File: config.mk
export PLATFORM = ihp-sg13g2
export DESIGN_NAME = esn_sequencer
export DESIGN_NICKNAME = d
export VERILOG_FILES = /design/src/rtl/esn_sequencer.sv
export SDC_FILE = /design/constraint.sdc
export NUM_CORES = 1
export LEC_CHECK = 0
export CAP_MARGIN = 0
export CORE_ASPECT_RATIO = 1.2
export CORE_UTILIZATION = 55
export CTS_CLUSTER_SIZE = 6
export DETAILED_ROUTE_END_ITERATION = 16
export DONT_BUFFER_PORTS = 1
export PLACE_DENSITY = 0.84
export SYNTH_ARGS = -nofsm -noshare
export SYNTH_HDL_FRONTEND = slang
export SYNTH_SLANG_ARGS = --single-unit
File: constraint.sdc
create_clock -name iClk -period 1.6 [get_ports iClk]
set_input_delay 0.08 -clock iClk [delete_from_list [all_inputs] [get_ports iClk]]
set_output_delay 0.08 -clock iClk [all_outputs]
set_load 0.05 [all_outputs]
File: src/rtl/esn_sequencer.sv
// rtl/esn_sequencer.sv - step sequencer for the integer echo state network
//
// Runs iNumSteps time steps. Each step is a reservoir update (RES phase) and,
// once the first WASHOUT steps are over, an interpreter readout (INT phase).
// Both phases finish on a ready handshake and are guarded by a watchdog.
//
// Ports:
//   iClk, iRst       clock and synchronous active-high reset
//   iStart           start request, only honoured in IDLE
//   iAbort           abort the run from any state
//   iNumSteps        step count, latched when a start is accepted
//   iResRdy/iIntRdy  phase-complete handshakes from the datapaths
//   oEnReserv        reservoir enable, high for the whole RES phase
//   oEnInterp        interpreter enable, high for the whole INT phase
//   oStep            0-based index of the current step
//   oBusy            high while in RES or INT
//   oDone            one-cycle pulse when a run completes
//   oErr             sticky watchdog error, cleared by abort or reset
module esn_sequencer #(
    parameter int STEP_W  = 16,
    parameter int WASHOUT = 4,
    parameter int TO_W    = 12,
    parameter int TIMEOUT = 4000
) (
    input  logic              iClk,
    input  logic              iRst,
    input  logic              iStart,
    input  logic              iAbort,
    input  logic [STEP_W-1:0] iNumSteps,
    input  logic              iResRdy,
    input  logic              iIntRdy,
    output logic              oEnReserv,
    output logic              oEnInterp,
    output logic [STEP_W-1:0] oStep,
    output logic              oBusy,
    output logic              oDone,
    output logic              oErr
);

    typedef enum logic [4:0] {
        S_IDLE = 5'b00001,
        S_RES  = 5'b00010,
        S_INT  = 5'b00100,
        S_DONE = 5'b01000,
        S_ERR  = 5'b10000
    } state_t;

    // One bit wider than the step index so any WASHOUT up to 2^STEP_W compares cleanly.
    localparam logic [STEP_W:0] WASH_EXT = (STEP_W+1)'(WASHOUT);
    localparam logic [TO_W-1:0] TO_LAST  = TO_W'(TIMEOUT - 1);

    state_t            state_q, state_d;
    logic [STEP_W-1:0] n_q, n_d;
    logic [STEP_W-1:0] step_q, step_d;
    logic [TO_W-1:0]   wd_q, wd_d;
    logic              en_res_q, en_res_d;
    logic              en_int_q, en_int_d;
    logic              busy_q, busy_d;
    logic              done_q, done_d;
    logic              err_q, err_d;

    logic              step_end;
    logic              last_step;
    logic              in_washout;

    assign last_step  = (step_q == n_q - STEP_W'(1));
    assign in_washout = ({1'b0, step_q} < WASH_EXT);

    always_comb begin
        state_d  = state_q;
        n_d      = n_q;
        step_d   = step_q;
        wd_d     = wd_q;
        en_res_d = 1'b0;
        en_int_d = 1'b0;
        err_d    = err_q;
        step_end = 1'b0;

        case (state_q)
            S_IDLE: begin
                if (iStart) begin
                    n_d    = iNumSteps;
                    step_d = '0;
                    wd_d   = '0;
                    if (iNumSteps == '0) begin
                        state_d = S_DONE;
                    end else begin
                        state_d  = S_RES;
                        en_res_d = 1'b1;
                    end
                end
            end
            S_RES: begin
                // Ready is checked before the watchdog so a late ready still wins.
                if (iResRdy) begin
                    wd_d = '0;
                    if (in_washout) begin
                        step_end = 1'b1;
                    end else begin
                        state_d  = S_INT;
                        en_int_d = 1'b1;
                    end
                end else if (wd_q == TO_LAST) begin
                    state_d = S_ERR;
                    err_d   = 1'b1;
                end else begin
                    en_res_d = 1'b1;
                    wd_d     = wd_q + TO_W'(1);
                end
            end
            S_INT: begin
                if (iIntRdy) begin
                    wd_d     = '0;
                    step_end = 1'b1;
                end else if (wd_q == TO_LAST) begin
                    state_d = S_ERR;
                    err_d   = 1'b1;
                end else begin
                    en_int_d = 1'b1;
                    wd_d     = wd_q + TO_W'(1);
                end
            end
            S_DONE: begin
                state_d = S_IDLE;
            end
            S_ERR: begin
                state_d = S_ERR;
            end
            default: begin
                state_d = S_IDLE;
            end
        endcase

        // Next step starts straight away in RES, no idle cycle in between.
        if (step_end) begin
            if (last_step) begin
                state_d = S_DONE;
            end else begin
                step_d   = step_q + STEP_W'(1);
                state_d  = S_RES;
                en_res_d = 1'b1;
            end
        end

        if (iAbort) begin
            state_d  = S_IDLE;
            step_d   = '0;
            wd_d     = '0;
            en_res_d = 1'b0;
            en_int_d = 1'b0;
            err_d    = 1'b0;
        end

        // Pulse and busy are derived from the final next state so abort suppresses both.
        done_d = (state_d == S_DONE);
        busy_d = (state_d == S_RES) || (state_d == S_INT);
    end

    always_ff @(posedge iClk) begin
        if (iRst) begin
            state_q  <= S_IDLE;
            n_q      <= '0;
            step_q   <= '0;
            wd_q     <= '0;
            en_res_q <= 1'b0;
            en_int_q <= 1'b0;
            busy_q   <= 1'b0;
            done_q   <= 1'b0;
            err_q    <= 1'b0;
        end else begin
            state_q  <= state_d;
            n_q      <= n_d;
            step_q   <= step_d;
            wd_q     <= wd_d;
            en_res_q <= en_res_d;
            en_int_q <= en_int_d;
            busy_q   <= busy_d;
            done_q   <= done_d;
            err_q    <= err_d;
        end
    end

    assign oEnReserv = en_res_q;
    assign oEnInterp = en_int_q;
    assign oStep     = step_q;
    assign oBusy     = busy_q;
    assign oDone     = done_q;
    assign oErr      = err_q;

endmodule

; ---- After elaboration in Yosys (flattened, before gate mapping)
; Cells that the tools add are included.
[totals]
ff_bits = 54
inputBits = 22
out_inout_bits = 21
wordCells = 71
[classes]
addsub = 3
magnitude_cmp = 1
eq_ne = 12
muxes = 38
n_reduce_logical = 8
[ops]
columns = operator, count
row1 = 2-to-1 mux 16 bit, 4
row2 = 2-to-1 mux 12 bit, 4
row3 = one-hot mux 12 bit (3 select lines), 1
row4 = 2-to-1 mux 5 bit, 7
row5 = one-hot mux 5 bit (4 select lines), 1
row6 = "adder 16 x 1 -> 16 bit, second input constant", 1
row7 = equality test 16 bit, 1
row8 = logical NOT 16 bit, 1
row9 = "< comparator 16 x 3 -> 1 bit, second input constant", 1
row10 = "subtractor 16 x 1 -> 16 bit, second input constant", 1
row11 = 2-to-1 mux 1 bit, 15
row12 = "adder 12 x 1 -> 12 bit, second input constant", 1
row13 = "equality test 12 bit, second input constant", 1
row14 = "equality test 5 x 2 -> 1 bit, second input constant", 2
row15 = "equality test 5 x 3 -> 1 bit, second input constant", 2
row16 = 2-to-1 mux 4 bit, 2
row17 = one-hot mux 1 bit (2 select lines), 4
row18 = "!= test 2 bit, second input constant", 3
row19 = "equality test 5 x 1 -> 1 bit, second input constant", 1
row20 = "equality test 5 x 4 -> 1 bit, second input constant", 1
row21 = "equality test 5 bit, second input constant", 1
row22 = AND reduction 2 bit, 2
row23 = AND reduction 3 bit, 1
row24 = nonzero test 3 bit, 1
row25 = other kinds (3), 3

; ---- Longest topological paths before layout
[logic_depth]
word_depth = 8
ltp_mapped = 9
ltp_nobuf = 8

; ---- Worst setup path after synthesis
; OpenSTA, ideal clock, no wires.
[synth_timing]
kind = reg-to-reg
startpoint = register step_q[0], in the netlist oStep[0]
endpoint = register step_q[0], in the netlist oStep[0]
setup_ns = 0.118
t_arrival_ns = 1.493
required_time_ns = 1.482
slack_ns = -0.011
stages_incl_launch_ff = 10
n_path_buf = 1
period_less_slack_ns = 1.611
cell_sequence = dfrbpq_1 > inv_1 > or4_1 > a21o_1 > nor3_2 > nand4_1 > o21ai_1 > buf_4 > xnor2_1 > and2_1
[synth_via]
elab_chain_len = 5
elab_cells_between_ends = 10
classes_between = add/sub (1) / order compare (1) / eq/ne (1) / mux (7)
[synth_lines]
columns = item, line_no
row1 = start: declaration, 54  ; logic [STEP_W-1:0] step_q, step_d;
row2 = start signal: assignment, 173  ; step_q <= step_d;
row3 = < comparator 16 x 3 -> 1 bit, 67  ; assign in_washout = ({1'b0, step_q} < WASH_EXT);
row4 = 2-to-1 mux 1 bit, 97  ; if (in_washout) begin
row5 = 2-to-1 mux 1 bit, 95  ; if (iResRdy) begin
row6 = one-hot mux 1 bit (2 select lines), 79  ; case (state_q)
row7 = 2-to-1 mux 16 bit *, 135  ; if (step_end) begin
; Every way passes the cells marked *; elsewhere a longest branch is shown, timed or not.
; A chain may end at the register's enable or synchronous reset.

; ---- Final worst setup path
[layout_timing]
startpoint = register n_q[0]
endpoint = register step_q[5], in the netlist oStep[5]
[layout_via]
elab_chain_len = 4
[layout_lines]
columns = item, line_no
row1 = start: declaration, 53  ; logic [STEP_W-1:0] n_q, n_d;
row2 = start signal: assignment, 172  ; n_q <= n_d;
row3 = subtractor 16 x 1 -> 16 bit, 66  ; assign last_step = (step_q == n_q - STEP_W'(1));
row4 = equality test 16 bit, 66
row5 = 2-to-1 mux 16 bit, 136  ; if (last_step) begin
row6 = 2-to-1 mux 16 bit, 135
; No other way between the ends.

==> impl_metrics.env <==
export IMPL_critPathArrivalTime_ps=1870
export IMPL_cts_sinks=53
export IMPL_path_max_fanout=6
export IMPL_timing_setup_tns_ps=-1530
export IMPL_setup_viol=19
export IMPL_p_total_mw=2.69
export IMPL_start_util=0.568
export IMPL_die_area_um2=19100
export IMPL_antenna_found_initial=0
export IMPL_drt_wl_total_um=13200
export IMPL_violations="negative setup slack"
export IMPL_power_density_nw_per_um2=361
export IMPL_ys_seq_area_frac=0.445
export IMPL_clock_latency_ps=250
export IMPL_setup_worst_path_start_class="register"
export IMPL_grt_metal2_usage=0.259
export IMPL_yosys_warnings=1
export IMPL_core_area_um2=10300
export IMPL_placed_cell_area_um2=6750
export IMPL_grt_pass1_vias=3211
export IMPL_io_pins=43
export IMPL_via_per_inst=5.96
export IMPL_setup_slack_ps=-140
export IMPL_final_common_cell="buf_1"
export IMPL_via_count=3375
export IMPL_syn_area_per_cell_um2=14.9
export IMPL_finalCritPeriodShare=1.09
export IMPL_min_period_ps=1740
export IMPL_wl_per_cell_um=23.3
export IMPL_metal4_usage=0.00774
export IMPL_syn_inst=390
export IMPL_clockBufferDepth=2
export IMPL_grt_pass1_wl_um=20100
export IMPL_critPathKind="reg -> reg"
export IMPL_fp_dieW_um=129
export IMPL_drv_cap=0
export IMPL_finalMaxSlewViolations=0
export IMPL_cts_tree="built"
export IMPL_io_buffers=0
export IMPL_drv_fanout=0
export IMPL_numCtsBuffers=9
export IMPL_leakage_nw=213
export IMPL_drc_errors=0
export IMPL_place_ws_ps=-125
export IMPL_cp_end_kind="register"
export IMPL_worstMarginPinSlew_ps=402
export IMPL_synthFlopType="dfrbpq_1"
export IMPL_antennaDiodeCount=0
export IMPL_nWellTaps=0
export IMPL_worst_path_largest_cell_delay_ps=210
export IMPL_ys_types=34
export IMPL_hp_class="in -> reg"
export IMPL_fmax_mhz=575
export IMPL_hold_viol=0
export IMPL_track_usage=0.0937
export IMPL_dr_pass1_iters=4
export IMPL_stdcell_count=566
export IMPL_final_cell_mix="92 x buf_1, 53 x tiehi, 50 x nand2_1"
export IMPL_crit_path_frequent_cell="buf_1"
export IMPL_area_growth_pct=27.9
export IMPL_stdcell_area_um2=7460
export IMPL_grt_max_degree=17
export IMPL_synth_seq_cells=53
export IMPL_num_rows=29
export IMPL_nets=583
export IMPL_place_hpwl_um=9580
export IMPL_use_metal3=0.123
export IMPL_dp_cells=514
export IMPL_die_h_um=148
export IMPL_netlist_area_um2=5830
export IMPL_status="finished, violations left"
export IMPL_grt_overflow=0
export IMPL_busiest_layer="Metal2"
export IMPL_path_cells="nor4_2, buf_1, nand4_1, a22oi_1, nand3_1, nand4_1, buf_1, o21ai_1, buf_2, buf_1, nor2_2, mux2_1"
export IMPL_path_clk_slew_ps=60
export IMPL_slew_headroom=0.840
export IMPL_htree_levels=3
export IMPL_rsz0062_at_grt="yes"
export IMPL_cts_root_buf="buf_4"
export IMPL_ant_nets=0
export IMPL_cpMaxStageDelayCell="dfrbpq_2"
export IMPL_required_ps=1730
export IMPL_max_vdd_ir_drop_mv=3.30
export IMPL_drt_iter0_drc=256
export IMPL_place_congestion=0.475
export IMPL_drive_above_1_share=0.108
export IMPL_skew_ps=18.8
layer usage:
layer   vias up  part of all wire  wire length (um)
Metal1     1694                 -                 -
Metal2     1492              0.54              7080
Metal3      187              0.36              4760
Metal4        2              0.10              1350
Metal5        -           0.00091                12
repair_timing:
item                                    4_1_cts  5_1_grt
setup buffers                                 9        8
gates resized for setup                       8       19
endpoints found under the hold margin        16        0
endpoints found under the setup margin       18       23
hold buffers                                 17        0
pin swaps                                    13       13
worst paths after layout:
check        cells past startpoint  endpoint    start  slack [ps]
max                             12  oStep[5]   n_q[0]        -140
min reg2reg                      2   wd_q[4]  wd_q[4]         320
max reg2reg                     12  oStep[5]   n_q[0]        -140
min                              3   wd_q[6]     iRst         100
flip-flops by register name, summed over array words and instances (netlist names):
register / cells
oErr: 1
wd_q: 12
n_q: 16
oEnReserv: 1
oStep: 16
oEnInterp: 1
state_q: 5
oBusy: 1
per-stage QoR:
step | utilization | hold WS [ps]
finish | 0.727 | 101
detailed placement | 0.657 | 143
global route | 0.727 | 123
CTS | 0.711 | 102
floorplan | - | 186
global placement | 0.657 | 140
critical path, delay by kind of cell, from the launching register on:
kind | cells | cell delay (ps)
AND/OR/NAND/NOR | 5 | 660
buffers and inverters | 4 | 420
flip-flops | 1 | 210
AO/OA/AOI/OAI | 2 | 200
multiplexers | 1 | 150
Yosys cell counts, types with 3 or more instances:
cell type  number  area [um2]
dfrbpq_1       53        2600
nand2_1        52         377
nor2_1         52         377
a21oi_1        38         345
o21ai_1        20         181
and2_1         16         145
xnor2_1        16         232
inv_1          15        81.6
nand4_1        15         163
nand3_1        12         109
nor2b_1        11        99.8
nor3_1         10        90.7
nor4_1         10         109
buf_1           9        65.3
mux2_1          8         145
or3_1           7        88.9
xor2_1          7         102
nor3_2          6        98.0
a22oi_1         5        54.2
and4_1          3        43.5
nand2b_1        3        27.2
cells by family after synthesis:
group                     count (synthesis)  share of synthesized area
xor gates and xnor gates                 23                     0.0573
other                                     1                    0.00124
and+or+nand+nor                         210                      0.328
DFF                                      53                      0.445
muxes                                     9                     0.0283
AOI/OAI and AO/OA                        67                      0.109
buffers and inverters                    27                     0.0308
area by class of cell:
class | instances | area [um2]
tie | 53 | 385
fill | 475 | 2800
sequential | 53 | 2610
clock inverter | 3 | 16.3
timing repair buffer | 120 | 1090
multi-input combinational | 309 | 3120
inverter | 15 | 81.6
clock buffer | 13 | 160
report_power, final:
| group | internal (mW) | total (mW) | switching [mW] |
|---|---|---|---|
| registers | 1.82 | 1.84 | 0.0222 |
| clock network | 0.242 | 0.551 | 0.310 |
| logic | 0.137 | 0.302 | 0.165 |
Power figures use the tool's default switching activity.
